<file path="config.mk">
export PLATFORM = asap7
export DESIGN_NAME = count_capture_fifo_flat
export DESIGN_NICKNAME = d
export VERILOG_FILES = /design/src/rtl/count_capture_fifo_if.sv /design/src/rtl/count_capture_fifo.sv /design/src/flat_wrapper.sv
export SDC_FILE = /design/constraint.sdc
export NUM_CORES = 1
export LEC_CHECK = 0
export BUFFER_PORTS_ARGS = -buffer_cell BUFx2_ASAP7_75t_R
export CORE_ASPECT_RATIO = 0.9
export CORE_MARGIN = 1.2
export CORE_UTILIZATION = 40
export CORNER = TC
export CTS_BUF_LIST = BUFx16f_ASAP7_75t_R
export DETAILED_ROUTE_END_ITERATION = 10
export PLACE_DENSITY_LB_ADDON = 0.12
export SLEW_MARGIN = 15
export SYNTH_ARGS = -nofsm -noshare
export SYNTH_HDL_FRONTEND = slang
export SYNTH_SLANG_ARGS = --single-unit
export TNS_END_PERCENT = 20
</file>
<file path="constraint.sdc">
# times in ps, capacitances in fF
create_clock -name CLK -period 426 [get_ports CLK]
set_input_delay 21.3 -clock CLK [delete_from_list [all_inputs] [get_ports CLK]]
set_output_delay 21.3 -clock CLK [all_outputs]
set_load 0.5 [all_outputs]
</file>
<file path="src/rtl/count_capture_fifo_if.sv">
// Capture-FIFO bundle: counter sample inputs, read handshake and status.
// With COUNT_CAPTURE_TIMESTAMP_EN defined the bundle also carries rd_ts.
interface count_capture_fifo_if #(
  parameter int unsigned DATA_W = 4,
  parameter int unsigned DEPTH  = 8
);
  localparam int unsigned LVL_W = $clog2(DEPTH) + 1;

  logic [DATA_W-1:0] cnt_in;
  logic              dir_in;
  logic              cap;
  logic              rd_valid;
  logic              rd_ready;
  logic [DATA_W-1:0] rd_data;
  logic              rd_wrap;
  logic [LVL_W-1:0]  level;
  logic              full;
  logic              empty;
  logic              overflow;
  logic              clr_ovf;
`ifdef COUNT_CAPTURE_TIMESTAMP_EN
  logic [7:0]        rd_ts;

  modport master (
    output cnt_in, dir_in, cap, rd_ready, clr_ovf,
    input  rd_valid, rd_data, rd_wrap, rd_ts, level, full, empty, overflow
  );
  modport slave (
    input  cnt_in, dir_in, cap, rd_ready, clr_ovf,
    output rd_valid, rd_data, rd_wrap, rd_ts, level, full, empty, overflow
  );
`else
  modport master (
    output cnt_in, dir_in, cap, rd_ready, clr_ovf,
    input  rd_valid, rd_data, rd_wrap, level, full, empty, overflow
  );
  modport slave (
    input  cnt_in, dir_in, cap, rd_ready, clr_ovf,
    output rd_valid, rd_data, rd_wrap, level, full, empty, overflow
  );
`endif
endinterface

</file>
<file path="src/rtl/count_capture_fifo.sv">
// Samples the upstream counter on cap, tags wraps since the last sample, buffers in a show-ahead FIFO.
// Optional COUNT_CAPTURE_TIMESTAMP_EN adds an 8-bit free-running timestamp per entry (rd_ts).
module count_capture_fifo #(
  parameter int unsigned DATA_W = 4,
  parameter int unsigned DEPTH  = 8
) (
  input logic                 CLK,
  input logic                 reset_n,
  count_capture_fifo_if.slave bus
);
  localparam int unsigned PTR_W = $clog2(DEPTH);
  localparam int unsigned LVL_W = PTR_W + 1;
`ifdef COUNT_CAPTURE_TIMESTAMP_EN
  localparam int unsigned ENTRY_W = DATA_W + 1 + 8;
`else
  localparam int unsigned ENTRY_W = DATA_W + 1;
`endif
  localparam logic [LVL_W-1:0]  FULL_LVL = LVL_W'(DEPTH);
  localparam logic [LVL_W-1:0]  ONE_LVL  = LVL_W'(1);
  localparam logic [DATA_W-1:0] ALL_ONES = '1;

  logic [DATA_W-1:0]  prev_cnt_q;
  logic               prev_valid_q;
  logic               wrap_pend_q, wrap_pend_d;
  logic               ovf_q, ovf_d;
  logic [LVL_W-1:0]   level_q, level_d;
  logic [PTR_W-1:0]   wr_ptr_q, wr_ptr_d;
  logic [PTR_W-1:0]   rd_ptr_q, rd_ptr_d;
  logic [ENTRY_W-1:0] head_q, head_d;
  logic [ENTRY_W-1:0] mem_q [DEPTH];
`ifdef COUNT_CAPTURE_TIMESTAMP_EN
  logic [7:0]         ts_q, ts_d;
`endif

  logic               wrap_evt;
  logic               full, empty, valid;
  logic               push, pop, drop;
  logic [ENTRY_W-1:0] push_entry;

  always_comb begin
    wrap_evt = prev_valid_q &&
               (( bus.dir_in && prev_cnt_q == ALL_ONES && bus.cnt_in == '0) ||
                (!bus.dir_in && prev_cnt_q == '0       && bus.cnt_in == ALL_ONES));
    full  = (level_q == FULL_LVL);
    empty = (level_q == '0);
    valid = !empty;
    pop   = valid && bus.rd_ready;
    push  = bus.cap && (!full || pop);
    drop  = bus.cap && full && !pop;
`ifdef COUNT_CAPTURE_TIMESTAMP_EN
    push_entry = {bus.cnt_in, wrap_pend_q | wrap_evt, ts_q};
    ts_d       = ts_q + 8'd1;
`else
    push_entry = {bus.cnt_in, wrap_pend_q | wrap_evt};
`endif
  end

  always_comb begin
    level_d     = level_q;
    wr_ptr_d    = wr_ptr_q;
    rd_ptr_d    = rd_ptr_q;
    head_d      = head_q;
    wrap_pend_d = wrap_pend_q | wrap_evt;
    ovf_d       = ovf_q;

    unique case ({push, pop})
      2'b10:   level_d = level_q + ONE_LVL;
      2'b01:   level_d = level_q - ONE_LVL;
      default: level_d = level_q;
    endcase
    if (push) begin
      wr_ptr_d    = wr_ptr_q + PTR_W'(1);
      wrap_pend_d = 1'b0;
    end
    if (pop) rd_ptr_d = rd_ptr_q + PTR_W'(1);

    // Head register tracks the next head; bypass the incoming entry when it becomes the head this cycle.
    if ((pop || empty) && level_d != '0) begin
      if (empty || (pop && level_q == ONE_LVL)) head_d = push_entry;
      else                                      head_d = mem_q[rd_ptr_d];
    end

    if (drop)             ovf_d = 1'b1;
    else if (bus.clr_ovf) ovf_d = 1'b0;
  end

  always_ff @(posedge CLK or negedge reset_n) begin
    if (!reset_n) begin
      prev_cnt_q   <= '0;
      prev_valid_q <= 1'b0;
      wrap_pend_q  <= 1'b0;
      ovf_q        <= 1'b0;
      level_q      <= '0;
      wr_ptr_q     <= '0;
      rd_ptr_q     <= '0;
      head_q       <= '0;
`ifdef COUNT_CAPTURE_TIMESTAMP_EN
      ts_q         <= '0;
`endif
    end else begin
      prev_cnt_q   <= bus.cnt_in;
      prev_valid_q <= 1'b1;
      wrap_pend_q  <= wrap_pend_d;
      ovf_q        <= ovf_d;
      level_q      <= level_d;
      wr_ptr_q     <= wr_ptr_d;
      rd_ptr_q     <= rd_ptr_d;
      head_q       <= head_d;
`ifdef COUNT_CAPTURE_TIMESTAMP_EN
      ts_q         <= ts_d;
`endif
    end
  end

  always_ff @(posedge CLK) begin
    if (push) mem_q[wr_ptr_q] <= push_entry;
  end

  always_comb begin
    bus.rd_valid = valid;
    bus.rd_data  = head_q[ENTRY_W-1 -: DATA_W];
    bus.rd_wrap  = head_q[ENTRY_W-1-DATA_W];
    bus.level    = level_q;
    bus.full     = full;
    bus.empty    = empty;
    bus.overflow = ovf_q;
`ifdef COUNT_CAPTURE_TIMESTAMP_EN
    bus.rd_ts    = head_q[7:0];
`endif
  end
endmodule

</file>
<file path="src/flat_wrapper.sv">
// flat-port wrapper written by rule: the top's interface ports become plain ports
module count_capture_fifo_flat 
#(
  parameter int unsigned DATA_W = 4,
  parameter int unsigned DEPTH  = 8
)
  (CLK, reset_n, bus_cnt_in, bus_dir_in, bus_cap, bus_rd_ready, bus_clr_ovf, bus_rd_valid, bus_rd_data, bus_rd_wrap, bus_level, bus_full, bus_empty, bus_overflow);
  count_capture_fifo_if #(.DATA_W(DATA_W), .DEPTH(DEPTH)) bus_i ();
  input logic CLK;
  input logic reset_n;
  input wire logic [$bits(bus_i.cnt_in)-1:0] bus_cnt_in;
  input wire logic [$bits(bus_i.dir_in)-1:0] bus_dir_in;
  input wire logic [$bits(bus_i.cap)-1:0] bus_cap;
  input wire logic [$bits(bus_i.rd_ready)-1:0] bus_rd_ready;
  input wire logic [$bits(bus_i.clr_ovf)-1:0] bus_clr_ovf;
  output wire logic [$bits(bus_i.rd_valid)-1:0] bus_rd_valid;
  output wire logic [$bits(bus_i.rd_data)-1:0] bus_rd_data;
  output wire logic [$bits(bus_i.rd_wrap)-1:0] bus_rd_wrap;
  output wire logic [$bits(bus_i.level)-1:0] bus_level;
  output wire logic [$bits(bus_i.full)-1:0] bus_full;
  output wire logic [$bits(bus_i.empty)-1:0] bus_empty;
  output wire logic [$bits(bus_i.overflow)-1:0] bus_overflow;
  assign bus_i.cnt_in = bus_cnt_in;
  assign bus_i.dir_in = bus_dir_in;
  assign bus_i.cap = bus_cap;
  assign bus_i.rd_ready = bus_rd_ready;
  assign bus_i.clr_ovf = bus_clr_ovf;
  assign bus_rd_valid = bus_i.rd_valid;
  assign bus_rd_data = bus_i.rd_data;
  assign bus_rd_wrap = bus_i.rd_wrap;
  assign bus_level = bus_i.level;
  assign bus_full = bus_i.full;
  assign bus_empty = bus_i.empty;
  assign bus_overflow = bus_i.overflow;
  count_capture_fifo #(.DATA_W(DATA_W), .DEPTH(DEPTH)) u_core (.CLK(CLK), .reset_n(reset_n), .bus(bus_i));
endmodule
</file>
==> results of run 1 <==
## where the power goes
part / total [W] / internal (W) / switching (W)
Combinational: 0.000441 / 0.000227 / 0.000215
Clock: 0.000248 / 0.000165 / 0.0000836
Sequential: 0.000381 / 0.000312 / 0.0000692
Total: 0.00107 / 0.000703 / 0.000368
## sequential cells by signal (all words and copies together) (netlist names), 3 cells and up
signal,flops
u_core.wr_ptr_q,3
u_core.bus.level,4
u_core.head_q,5
u_core.rd_ptr_q,3
u_core.mem_q,40
u_core.prev_cnt_q,4
## path summary, 6_finish.rpt
path                                               start                              to  cells past startpoint
setup / recovery           u_core.bus.level[3]$_DFF_PN0_    u_core.head_q[4]$_DFFE_PN0P_                      7
hold reg to reg             u_core.mem_q[6][0]$_DFFE_PP_    u_core.mem_q[6][0]$_DFFE_PP_                      1
max in group asynchronous                        reset_n    u_core.head_q[0]$_DFFE_PN0P_                      2
min in group CLK                           bus_cnt_in[1]  u_core.prev_cnt_q[1]$_DFF_PN0_                      2
hold / removal                                   reset_n  u_core.prev_cnt_q[3]$_DFF_PN0_                      2
setup reg to reg           u_core.bus.level[3]$_DFF_PN0_    u_core.head_q[4]$_DFFE_PN0P_                      7
## metal layers
metal	up-vias	global-route usage [%]	share of wire, %
M1	1290	-	-
M2	1795	17.59	47
M3	149	12.01	44
M4	23	2.273	6.6
M5	0	2.101	2.3
M6	0	0	0
M7	-	0	0
## final cells by class
class,count,area (µm²),share of cell area [%]
Inverter,42,1.852,3.394
Sequential cell,62,20.00,36.66
Multi-Input combinational cell,227,23.53,43.13
Tie cell,23,1.006,1.844
Timing Repair Buffer,32,2.391,4.383
Clock inverter,6,0.4082,0.7483
Tap cell,74,2.158,3.955
Clock buffer,10,3.208,5.879
## worst max-delay path: cells and delay by family, from the launching register on
kind	cells	cell delay [ps]
flip-flops	1	79
AO/OA/AOI/OAI	4	130
buffers and inverters	1	17
AND/OR/NAND/NOR	2	107
## through the flow
stage	total power, W	hold WS (ps)
after global placement	0.0008247	39.76
final	0.001071	1.183
after CTS	0.001075	2.651
after detailed placement	0.0008246	39.93
after floorplan	0.0007725	0.1373
after global routing	0.001111	3.030
## repair_timing
| item | CTS | global route |
|---|---|---|
| gates resized for setup | 0 | 0 |
| hold buffers | 6 | 0 |
| endpoints found under the hold margin | 27 | 0 |
## cells by family (layout without fill, tap and decap cells)
family | Yosys count | in the layout | share of synthesized area [%]
buf+inv | 66 | 90 | 8.341
compound gates | 98 | 98 | 23.70
xor+xnor | 6 | 6 | 2.024
simple gates | 123 | 123 | 23.77
other cells | 1 | 23 | 0.09200
flops | 62 | 62 | 42.07
## placed cells by master, fill, tap and decap left out, types with 16 or more instances in the layout
| master | instances |
|---|---|
| TIEHIx1_ASAP7_75t_R | 23 |
| NOR2x1_ASAP7_75t_R | 40 |
| INVx1_ASAP7_75t_R | 42 |
| DFFASRHQNx1_ASAP7_75t_R | 22 |
| OA21x2_ASAP7_75t_R | 17 |
| NAND2x1_ASAP7_75t_R | 16 |
| BUFx2_ASAP7_75t_R | 28 |
| DFFHQNx1_ASAP7_75t_R | 40 |
| AO21x1_ASAP7_75t_R | 37 |
| AND3x1_ASAP7_75t_R | 21 |
==> implementation parameters, run 1 <==
Parameter                              Value

Status
  Status    finished, final reports clean

Synth
  Total standard cell area after synthesis    47.55 µm²
  Yosys top cell by area    DFFHQNx1_ASAP7_75t_R
  Per-instance average area after synthesis    0.1336 µm²
  Gate Count Post-Synth    356
  Top post-synthesis cells by area    DFFHQNx1_ASAP7_75t_R 25%, DFFASRHQNx1_ASAP7_75t_R 18%, NOR2x1_ASAP7_75t_R 7.4%, AO21x1_ASAP7_75t_R 6.8%, AND3x1_ASAP7_75t_R 3.9%
  Sequential fraction of the synthesis area    42.07%
  Top-count cell post-synth    INVx1_ASAP7_75t_R
  Most frequent cells after synthesis    41 x INVx1_ASAP7_75t_R, 40 x DFFHQNx1_ASAP7_75t_R, 40 x NOR2x1_ASAP7_75t_R
  Fraction of synthesis flops using an asynchronous set or reset pin    35.48%
  Commonest register cell after synthesis    DFFHQNx1_ASAP7_75t_R
  Top-area cell type share of the netlist area    24.53%
  Register bit count reported by yosys    62
  Yosys warnings    1
  Count of unique library cells instantiated by Yosys    39

Timing
  Total negative setup slack    0 ps
  Final Max Tran Viols    0
  Final Hold Fails    0
  Max Clk Rate    2.792 GHz
  Tightest Pin Transition    134.4 ps
  Worst-case setup margin in the final layout    67.89 ps
  Worst max-slew margin expressed relative to the limit    57.99%
  Crit share post-route    84.06%
  Tmin final    358.1 ps
  Unrepaired setup endpoints after global routing    no
  Post-Route Skew    5.755 ps
  Setup Viol. Count Final    0

Global route
  Pin count of the biggest net entering global routing    23
  Global router's overall resource usage    6.901%
  Number of global-route vias before repair    2835
  Leftover overflow at the end of global routing    0
  First-pass GRT wire length    1.524 mm

Worst setup path
  Ordered list of cells on the worst path    AND4x2 -> OAI21x1 -> NAND2x1 -> INVx2 -> AO221x1 -> AOI21x1 -> OA211x2
  Arrival time worst endpoint    386 ps
  Crit path capture type    register
  Slowest stage cell, crit path    DFFASRHQNx1_ASAP7_75t_R
  CP startpoint kind    register
  Minimum setup slack among reg-to-reg paths    68 ps
  CP Class    register to register
  Largest driver fanout on the critical path    18
  Crit-path max cell delay    79 ps
  Data required time of the worst path    453 ps

Cells and area
  Number of antenna cells inserted    0
  Number of nets in the final layout    407
  Growth of design area from synthesis to finish    14.75%
  Post-route cell area    54.56 µm²
  Non-filler cells, final    476
  Fill cells    599
  Share of final-layout standard cells stronger than drive strength 1    22.64%
  Final core occ    47.71%

Drt
  Drc violations    0
  Detailed-route wire length    960 µm
  Via/cell ratio    6.842
  Avg WL per Cell    2.017 µm
  Number of detailed-routing iterations run before antenna repair    3
  Wl on M2    454 µm
  M3 routed WL    420 µm
  Drt first-iter violations    66
  Number of vias in the routed layout    3257
  Residual antenna-violating net count after detailed routing    0
  Detailed-routed wire length on M4    63 µm

Die
  Die Area    177.0 µm²
  Initial Utilization    41.57%
  # IOs    23
  Core footprint    114.4 µm²
  Count of standard-cell rows    37
  Chip Width    13.89 µm
  Die boundary height    12.74 µm

Clock network
  Clock tree from TritonCTS    done
  Clock slew at reported path FFs    10 ps
  Root buf cell    BUFx16f_ASAP7_75t_R
  Number of buffers added for setup after CTS    0
  Clock tree sinks    62
  H-tree Lvls    3
  Clock network latency to the later pin of the worst-skew pair    49 ps
  Maximum buffer depth of the clock tree    2
  Clock buffers created by TritonCTS    9

Power
  Peak supply drop    3.789 mV
  Leakage power summed over all cells    39.73 nW
  Power density of the placed cells    19630 mW/mm²

Placement
  Number of placed cells counting well taps    454
  Placement-stage worst setup slack    72.45 ps
  Total placed instance area    50.51 µm²
  Post-detailed-placement half-perimeter wirelength    685.9 µm
  Routability-driven placement congestion ratio    0.5396
  Number of port buffers    22

Min path
  Worst min path class    input port to asynchronous set/reset pin

Job
  Max-cap violations    0
No activity file was read; power rests on OpenSTA's default activity.
==> run 2: changes to the inputs <==
==> constraint.sdc (replaced) <==
# times in ps, capacitances in fF
create_clock -name CLK -period 320 [get_ports CLK]
set_input_delay 16 -clock CLK [delete_from_list [all_inputs] [get_ports CLK]]
set_output_delay 16 -clock CLK [all_outputs]
set_load 0.5 [all_outputs]
==> run 2 against run 1 <==
Compared with the run above:
- clock-buffer cell count down 1
- via count up 1.8%
- register-to-register slack worse by 59 ps
- sequential share of layout area down 0.45 points
- clock power up 20%
- clock skew down 2.0 ps
- wire length up 3.9%
- core utilization up 0.59 points
- hold slack better by 4.4 ps
- die area unchanged
- sequential cell count unchanged
- critical path type unchanged
==> implementation parameters, run 2 (synthesis results as in run 1) <==
Parameter                              Value

Worst setup path
  Endpoint of the worst register-to-register path    u_core.head_q[4]$_DFFE_PN0P_
  Crit-path max cell delay    63 ps (-16 ps)
  CP Class    register to register
  Arrival time worst endpoint    339 ps (-46 ps)
  CP startpoint kind    register
  Crit path capture type    register
  Ordered list of cells on the worst path    AND4x2 -> OR3x2 -> NAND2x1 -> INVx2 -> AO221x1 -> AOI21x1 -> OA211x2
  Slowest stage cell, crit path    OR3x2_ASAP7_75t_R
  Minimum setup slack among reg-to-reg paths    8 ps (-59 ps)
  Startpoint of the worst-slack reg-to-reg timing path    u_core.bus.level[3]$_DFF_PN0_
  Number of cells traversed by the worst register-to-register path    7 (unchanged)
  Data required time of the worst path    348 ps (-106 ps)
  Largest driver fanout on the critical path    17 (-1)
  Crit path max-delay family    simple AND/OR/NAND/NOR gates
  Buffers plus inverters on the worst setup path    1 (unchanged)

Timing
  Max Clk Rate    3.210 GHz (+15%)
  Tightest Pin Transition    99.14 ps (-35.29 ps)
  Post-Route Skew    3.774 ps (-1.981 ps)
  Total negative setup slack    0 ps (unchanged)
  Crit share post-route    97.36% (+13 points)
  Setup Viol. Count Final    0 (unchanged)
  Unrepaired setup endpoints after global routing    no
  Worst-case setup margin in the final layout    8.458 ps (-59.44 ps)
  Worst max-slew margin expressed relative to the limit    69.02% (+11 points)
  Tmin final    311.5 ps (-46.56 ps)
  Final Hold Fails    0 (unchanged)
  Final Max Tran Viols    0 (unchanged)

Drt
  Detailed-route wire length    997 µm (+3.9%)
  Residual antenna-violating net count after detailed routing    0 (unchanged)
  Number of vias in the routed layout    3314 (+1.8%)
  Via/cell ratio    6.805 (-0.55%)
  Drt first-iter violations    62 (-6.1%)
  Avg WL per Cell    2.047 µm (+1.5%)
  Drc violations    0 (unchanged)
  Number of detailed-routing iterations run before antenna repair    2 (-1)

Cells and area
  Register with the highest flop count    u_core.mem_q
  Flip-flop count of the largest register, all copies and words added    40 (unchanged)
  Non-filler cells, final    487 (+2.3%)
  Number of antenna cells inserted    0 (unchanged)
  Fill cells    613 (+2.3%)
  Commonest cells after routing, fill and taps aside    45 x INVx1_ASAP7_75t_R, 40 x NOR2x1_ASAP7_75t_R, 40 x DFFHQNx1_ASAP7_75t_R
  Growth of design area from synthesis to finish    16.16%
  Final core occ    48.29% (+0.59 points)
  Number of nets in the final layout    418 (+2.7%)
  Leading registers by flop count    u_core.mem_q (40), u_core.head_q (5)
  Share of final-layout standard cells stronger than drive strength 1    23.97% (+1.3 points)
  Most frequent standard cell in the layout excluding fill and tap cells    INVx1_ASAP7_75t_R

Clock network
  # hold bufs at CTS    8 (+2)
  Clock buffers created by TritonCTS    9 (unchanged)
  Clock network latency to the later pin of the worst-skew pair    47 ps (-2 ps)
  H-tree Lvls    3 (unchanged)
  Root buf cell    BUFx16f_ASAP7_75t_R
  Number of buffers added for setup after CTS    0 (unchanged)
  Clock tree sinks    62 (unchanged)
  Clock slew at reported path FFs    10 ps (about the same)
  Clock tree from TritonCTS    done
  Maximum buffer depth of the clock tree    2 (unchanged)
  Number of resized instances in the post-cts repair step    0 (unchanged)

Die
  Die boundary height    12.74 µm (unchanged)
  Core footprint    114.4 µm² (unchanged)
  Initial Utilization    41.57% (unchanged)
  Count of standard-cell rows    37 (unchanged)
  Die Area    177.0 µm² (unchanged)
  Chip Width    13.89 µm (unchanged)
  # IOs    23 (unchanged)

Placement
  Placement-stage worst setup slack    15.86 ps (-56.59 ps)
  Routability-driven placement congestion ratio    0.5782 (+7.2%)
  Post-detailed-placement half-perimeter wirelength    704.3 µm (+2.7%)
  Number of placed cells counting well taps    463 (+2.0%)
  Number of port buffers    22 (unchanged)

Power
  Power density of the placed cells    25610 mW/mm² (+31%)
  Power dissipated by switching net loads    0.0004864 W (+32%)
  Clock share of power    21.0% (-2.2 points)
  Leakage power summed over all cells    40.61 nW (+2.2%)
  Peak supply drop    4.143 mV (+9.3%)
  Cell internal power dissipation    0.0009282 W (+32%)
  Sw Ratio    34.38% (+0.058 points)
  Sequential Power Share    35.2% (-0.4 points)
  Part of the power in combinational logic    43.8% (+2.6 points)

Global route
  First-pass GRT wire length    1.570 mm (+3.0%)
  Leftover overflow at the end of global routing    0 (unchanged)
  Global router's overall resource usage    7.172% (+0.27 points)
  Number of global-route vias before repair    3005 (+6.0%)
  Pin count of the biggest net entering global routing    18 (-22%)

Status
  Status    finished, final reports clean

Job
  Max-cap violations    0 (unchanged)

Min path
  Capture endpoint of the worst hold path    u_core.prev_cnt_q[2]$_DFF_PN0_
  Worst hold path cell count    2
  HP Start    bus_cnt_in[2]
  Worst min path class    input port to register
run 2: area by class of cell:
type | count | area (µm²) | share of cell area [%]
Multi-Input combinational cell | 227 | 23.53 | 42.61
Sequential cell | 62 | 20.00 | 36.22
Timing Repair Buffer | 43 | 3.441 | 6.230
Clock buffer | 9 | 2.887 | 5.227
Tap cell | 74 | 2.158 | 3.907
Inverter | 42 | 1.852 | 3.353
Tie cell | 23 | 1.006 | 1.822
Clock inverter | 7 | 0.3499 | 0.6336
run 2: metrics by stage:
step | hold slack (ps) | power [W] | instance area (µm²)
3_3_place_gp | 34.52 | 0.001118 | 51.41
2_1_floorplan | -5.163 | 0.001028 | 48.51
3_5_place_dp | 35.27 | 0.001117 | 51.41
6_report | 5.628 | 0.001415 | 55.23
5_1_grt | 6.551 | 0.001468 | 55.23
4_1_cts | 4.813 | 0.001419 | 55.23
run 2: how the worst max path moves through the flow:
| stage | from | endpoint | slack, ps | depth (start not counted) |
|---|---|---|---|---|
| 6_report | u_core.bus.level[3]$_DFF_PN0_ | u_core.head_q[4]$_DFFE_PN0P_ | 8 | 7 |
| 5_1_grt | u_core.bus.level[3]$_DFF_PN0_ | u_core.head_q[4]$_DFFE_PN0P_ | 2 | 7 |
| 4_1_cts | u_core.bus.level[3]$_DFF_PN0_ | u_core.head_q[4]$_DFFE_PN0P_ | 16 | 7 |
| 3_5_place_dp | u_core.bus.level[1]$_DFF_PN0_ | u_core.mem_q[3][0]$_DFFE_PP_ | 16 | 7 |
| 3_3_place_gp | u_core.bus.level[1]$_DFF_PN0_ | u_core.mem_q[3][0]$_DFFE_PP_ | 18 | 7 |
| 2_1_floorplan | u_core.bus.level[2]$_DFF_PN0_ | u_core.head_q[1]$_DFFE_PN0P_ | 13 | 7 |
run 2: per-layer routing:
metal,vias up,routed length (µm),global-route usage [%]
M1,1312,-,-
M2,1840,462,18.02
M3,139,445,12.78
M4,23,61,1.827
M5,0,27,2.638
M6,0,0,0
M7,-,0,0
run 2: power groups by stage:
stage / Combinational [W] / Clock (W) / Sequential [W]
after floorplan: 0.000537 / 0 / 0.000492
after global placement: 0.000614 / 0 / 0.000503
after detailed placement: 0.000615 / 0 / 0.000503
after CTS: 0.000619 / 0.000301 / 0.000499
after global routing: 0.000653 / 0.000309 / 0.000506
final: 0.000619 / 0.000298 / 0.000498
run 2: worst reg2reg max path, delay by kind of cell, from the launching register on:
kind | cells | stage delay, ps
DFF | 1 | 58
AOI/OAI and AO/OA | 3 | 75
and+or+nand+nor | 3 | 144
buffers and inverters | 1 | 16
==> run 3: changes to the inputs <==
--- a/config.mk
+++ b/config.mk
@@ -6,7 +6,6 @@
 export NUM_CORES = 1
 export LEC_CHECK = 0
 export BUFFER_PORTS_ARGS = -buffer_cell BUFx2_ASAP7_75t_R
-export CORE_ASPECT_RATIO = 0.9
 export CORE_MARGIN = 1.2
 export CORE_UTILIZATION = 40
 export CORNER = TC
==> run 3 against run 2 <==
Compared with the run above:
- the run now ends with hold timing unresolved
- clock skew increased by 1.2 ps
- critical endpoint unchanged
- register-to-register slack improved by 2 ps
- global-route usage decreased by 0.33 points
- fmax increased by 0.62%
- first-iteration DRC count increased by 42%
- non-clock buffer count decreased by 1
- core utilization increased by 0.31 points
- critical path depth unchanged
- via count about the same
- cell count increased by 0.62%
- wire length decreased by 0.60%
- largest cell class unchanged
- worst setup slack improved by 1.9 ps
==> implementation parameters, run 3 (synthesis results as in run 1) <==
Parameter                              Value

Timing
  Total negative setup slack    0 ps (unchanged)
  Hold slack    -0.3125 ps (-5.941 ps)
  Final Hold Fails    1 (+1)
  Tmin final    309.6 ps (-1.919 ps)
  Unrepaired setup endpoints after global routing    no
  Tightest Pin Transition    103.7 ps (+4.605 ps)
  Worst max-slew margin expressed relative to the limit    67.58% (-1.4 points)
  Setup Viol. Count Final    0 (unchanged)
  Post-Route Skew    5.007 ps (+1.233 ps)
  Final Max Tran Viols    0 (unchanged)
  Crit share post-route    96.76% (-0.60 points)
  Max Clk Rate    3.230 GHz (+0.62%)

Power
  Sw Ratio    34.20% (-0.18 points)
  Cell internal power dissipation    0.0009489 W (+2.2%)
  Clock share of power    22.6% (+1.6 points)
  Power density of the placed cells    25960 mW/mm² (+1.4%)
  Leakage power summed over all cells    41.08 nW (+1.1%)
  Power dissipated by switching net loads    0.0004932 W (+1.4%)
  Part of the power in combinational logic    42.8% (-1.0 points)
  Peak supply drop    7.341 mV (+77%)
  Sequential Power Share    34.6% (-0.6 points)

Clock network
  H-tree Lvls    3 (unchanged)
  Clock tree from TritonCTS    done
  # hold bufs at CTS    6 (-2)
  Number of resized instances in the post-cts repair step    0 (unchanged)
  Maximum buffer depth of the clock tree    2 (unchanged)
  Root buf cell    BUFx16f_ASAP7_75t_R
  Number of buffers added for setup after CTS    0 (unchanged)
  Clock slew at reported path FFs    10 ps (about the same)
  Clock tree sinks    62 (unchanged)
  Clock buffers created by TritonCTS    9 (unchanged)
  Clock network latency to the later pin of the worst-skew pair    49 ps (about the same)

Min path
  Worst min path class    input port to asynchronous set/reset pin

Placement
  Post-detailed-placement half-perimeter wirelength    711.3 µm (+0.99%)
  Routability-driven placement congestion ratio    0.5979 (+3.4%)
  Number of port buffers    22 (unchanged)
  Total placed instance area    51.55 µm² (+0.28%)

Cells and area
  Share of final-layout standard cells stronger than drive strength 1    24.51% (+0.54 points)
  Register with the highest flop count    u_core.mem_q
  Number of antenna cells inserted    0 (unchanged)
  Commonest cells after routing, fill and taps aside    42 x INVx1_ASAP7_75t_R, 40 x NOR2x1_ASAP7_75t_R, 40 x DFFHQNx1_ASAP7_75t_R
  Number of nets in the final layout    417 (-0.24%)
  Flip-flop count of the largest register, all copies and words added    40 (unchanged)
  Post-route cell area    55.55 µm² (+0.58%)
  Most frequent standard cell in the layout excluding fill and tap cells    INVx1_ASAP7_75t_R
  Leading registers by flop count    u_core.mem_q (40), u_core.head_q (5)
  Growth of design area from synthesis to finish    16.84%

Worst setup path
  Arrival time worst endpoint    337 ps (-3 ps)
  Slowest stage cell, crit path    OR3x2_ASAP7_75t_R
  Largest driver fanout on the critical path    17 (unchanged)
  Number of cells traversed by the worst register-to-register path    7 (unchanged)
  CP startpoint kind    register
  Crit-path max cell delay    63 ps (about the same)
  Last element of the critical path    u_core.head_q[4]$_DFFE_PN0P_
  Startpoint of the worst-slack reg-to-reg timing path    u_core.bus.level[3]$_DFF_PN0_
  Minimum setup slack among reg-to-reg paths    10 ps (+2 ps)
  Data required time of the worst path    347 ps (about the same)
  CP Class    register to register
  Crit path capture type    register
  Endpoint of the worst register-to-register path    u_core.head_q[4]$_DFFE_PN0P_
  Ordered list of cells on the worst path    AND4x2 -> OR3x2 -> NAND2x1 -> INVx2 -> AO221x1 -> AOI21x1 -> OA211x2
  Startpoint of the most critical setup path    u_core.bus.level[3]$_DFF_PN0_

Drt
  Number of vias in the routed layout    3316 (+0.060%)
  Via/cell ratio    6.767 (-0.55%)
  Drc violations    0 (unchanged)
  Residual antenna-violating net count after detailed routing    0 (unchanged)
  Avg WL per Cell    2.022 µm (-1.2%)
  Detailed-route wire length    991 µm (-0.60%)
  Number of detailed-routing iterations run before antenna repair    4 (+2)
  Drt first-iter violations    88 (+42%)

Die
  Initial Utilization    41.60% (about the same)
  # IOs    23 (unchanged)
  Chip Width    13.30 µm (-4.2%)
  Count of standard-cell rows    39 (+5.4%)
  Die boundary height    13.30 µm (+4.4%)
  Die Area    176.9 µm² (about the same)
  Core footprint    114.3 µm² (about the same)

Global route
  Number of global-route vias before repair    2906 (-3.3%)
  Leftover overflow at the end of global routing    0 (unchanged)
  First-pass GRT wire length    1.519 mm (-3.2%)
  Global router's overall resource usage    6.846% (-0.33 points)
  Pin count of the biggest net entering global routing    23 (+5)

Status
  Violations in the final reports    hold timing
  Status    finished with violations

Job
  Max-cap violations    0 (unchanged)
-- run 3: cell count changes in the layout (fill, tap and decap cells not counted) --
cell,previous run,this run
BUFx3_ASAP7_75t_R,11,13
INVx2_ASAP7_75t_R,4,5
INVx3_ASAP7_75t_R,0,1
INVx1_ASAP7_75t_R,45,42
BUFx6f_ASAP7_75t_R,2,1
BUFx16f_ASAP7_75t_R,9,10
BUFx2_ASAP7_75t_R,30,28
-- run 3: metrics by stage --
stage / hold slack, ps / worst slack [ps] / std cells / power, W / utilization, %
2_1_floorplan: -5.163 / 13.27 / 378 / 0.001028 / -
3_3_place_gp: 36.08 / 17.96 / 468 / 0.001117 / 45.11
3_5_place_dp: 36.28 / 17.07 / 468 / 0.001117 / 45.11
4_1_cts: 1.119 / 14.51 / 490 / 0.001444 / 48.60
5_1_grt: 2.300 / 0.9853 / 490 / 0.001490 / 48.60
6_report: -0.3125 / 10.38 / 490 / 0.001442 / 48.60
-- run 3: per-layer routing --
layer,track usage (%),up-vias,wire length [µm]
M1,-,1310,-
M2,17.26,1836,447
M3,12.30,147,457
M4,1.442,23,59
M5,2.692,0,27
M6,0,0,0
M7,0,-,0
-- run 3: area by class of cell --
type | instances | area, µm²
clock buffers | 10 | 3.208
clock inverters | 6 | 0.3499
fillers | 605 | 58.74
inverters | 42 | 1.852
multi-input cells | 227 | 23.53
flip-flops and latches | 62 | 20.00
well taps | 78 | 2.274
tie cells | 23 | 1.006
repair buffers | 42 | 3.324
-- run 3: how the worst min path moves through the flow --
stage	from	to	slack [ps]	depth (start not counted)
floorplan	reset_n	u_core.bus.level[0]$_DFF_PN0_	-5	0
global placement	reset_n	u_core.bus.level[2]$_DFF_PN0_	36	1
detailed placement	reset_n	u_core.bus.level[2]$_DFF_PN0_	36	1
CTS	reset_n	u_core.wr_ptr_q[0]$_DFFE_PN0P_	1	2
global route	reset_n	u_core.wr_ptr_q[0]$_DFFE_PN0P_	2	2
finish	reset_n	u_core.wr_ptr_q[0]$_DFFE_PN0P_	-0.3	2
-- run 3: worst max-delay path, delay by kind of cell (launching register included) --
| kind | cells | cell delay, ps |
|---|---|---|
| and+or+nand+nor | 3 | 134 |
| buffers and inverters | 1 | 15 |
| AOI/OAI and AO/OA | 3 | 75 |
| DFF | 1 | 59 |
-- run 3: power by group through the flow --
stage / combinational [W] / clock, W / sequential, W
2_1_floorplan: 0.000537 / 0 / 0.000492
3_3_place_gp: 0.000613 / 0 / 0.000504
3_5_place_dp: 0.000613 / 0 / 0.000503
4_1_cts: 0.000617 / 0.000328 / 0.000499
5_1_grt: 0.000648 / 0.000337 / 0.000505
6_report: 0.000618 / 0.000326 / 0.000498
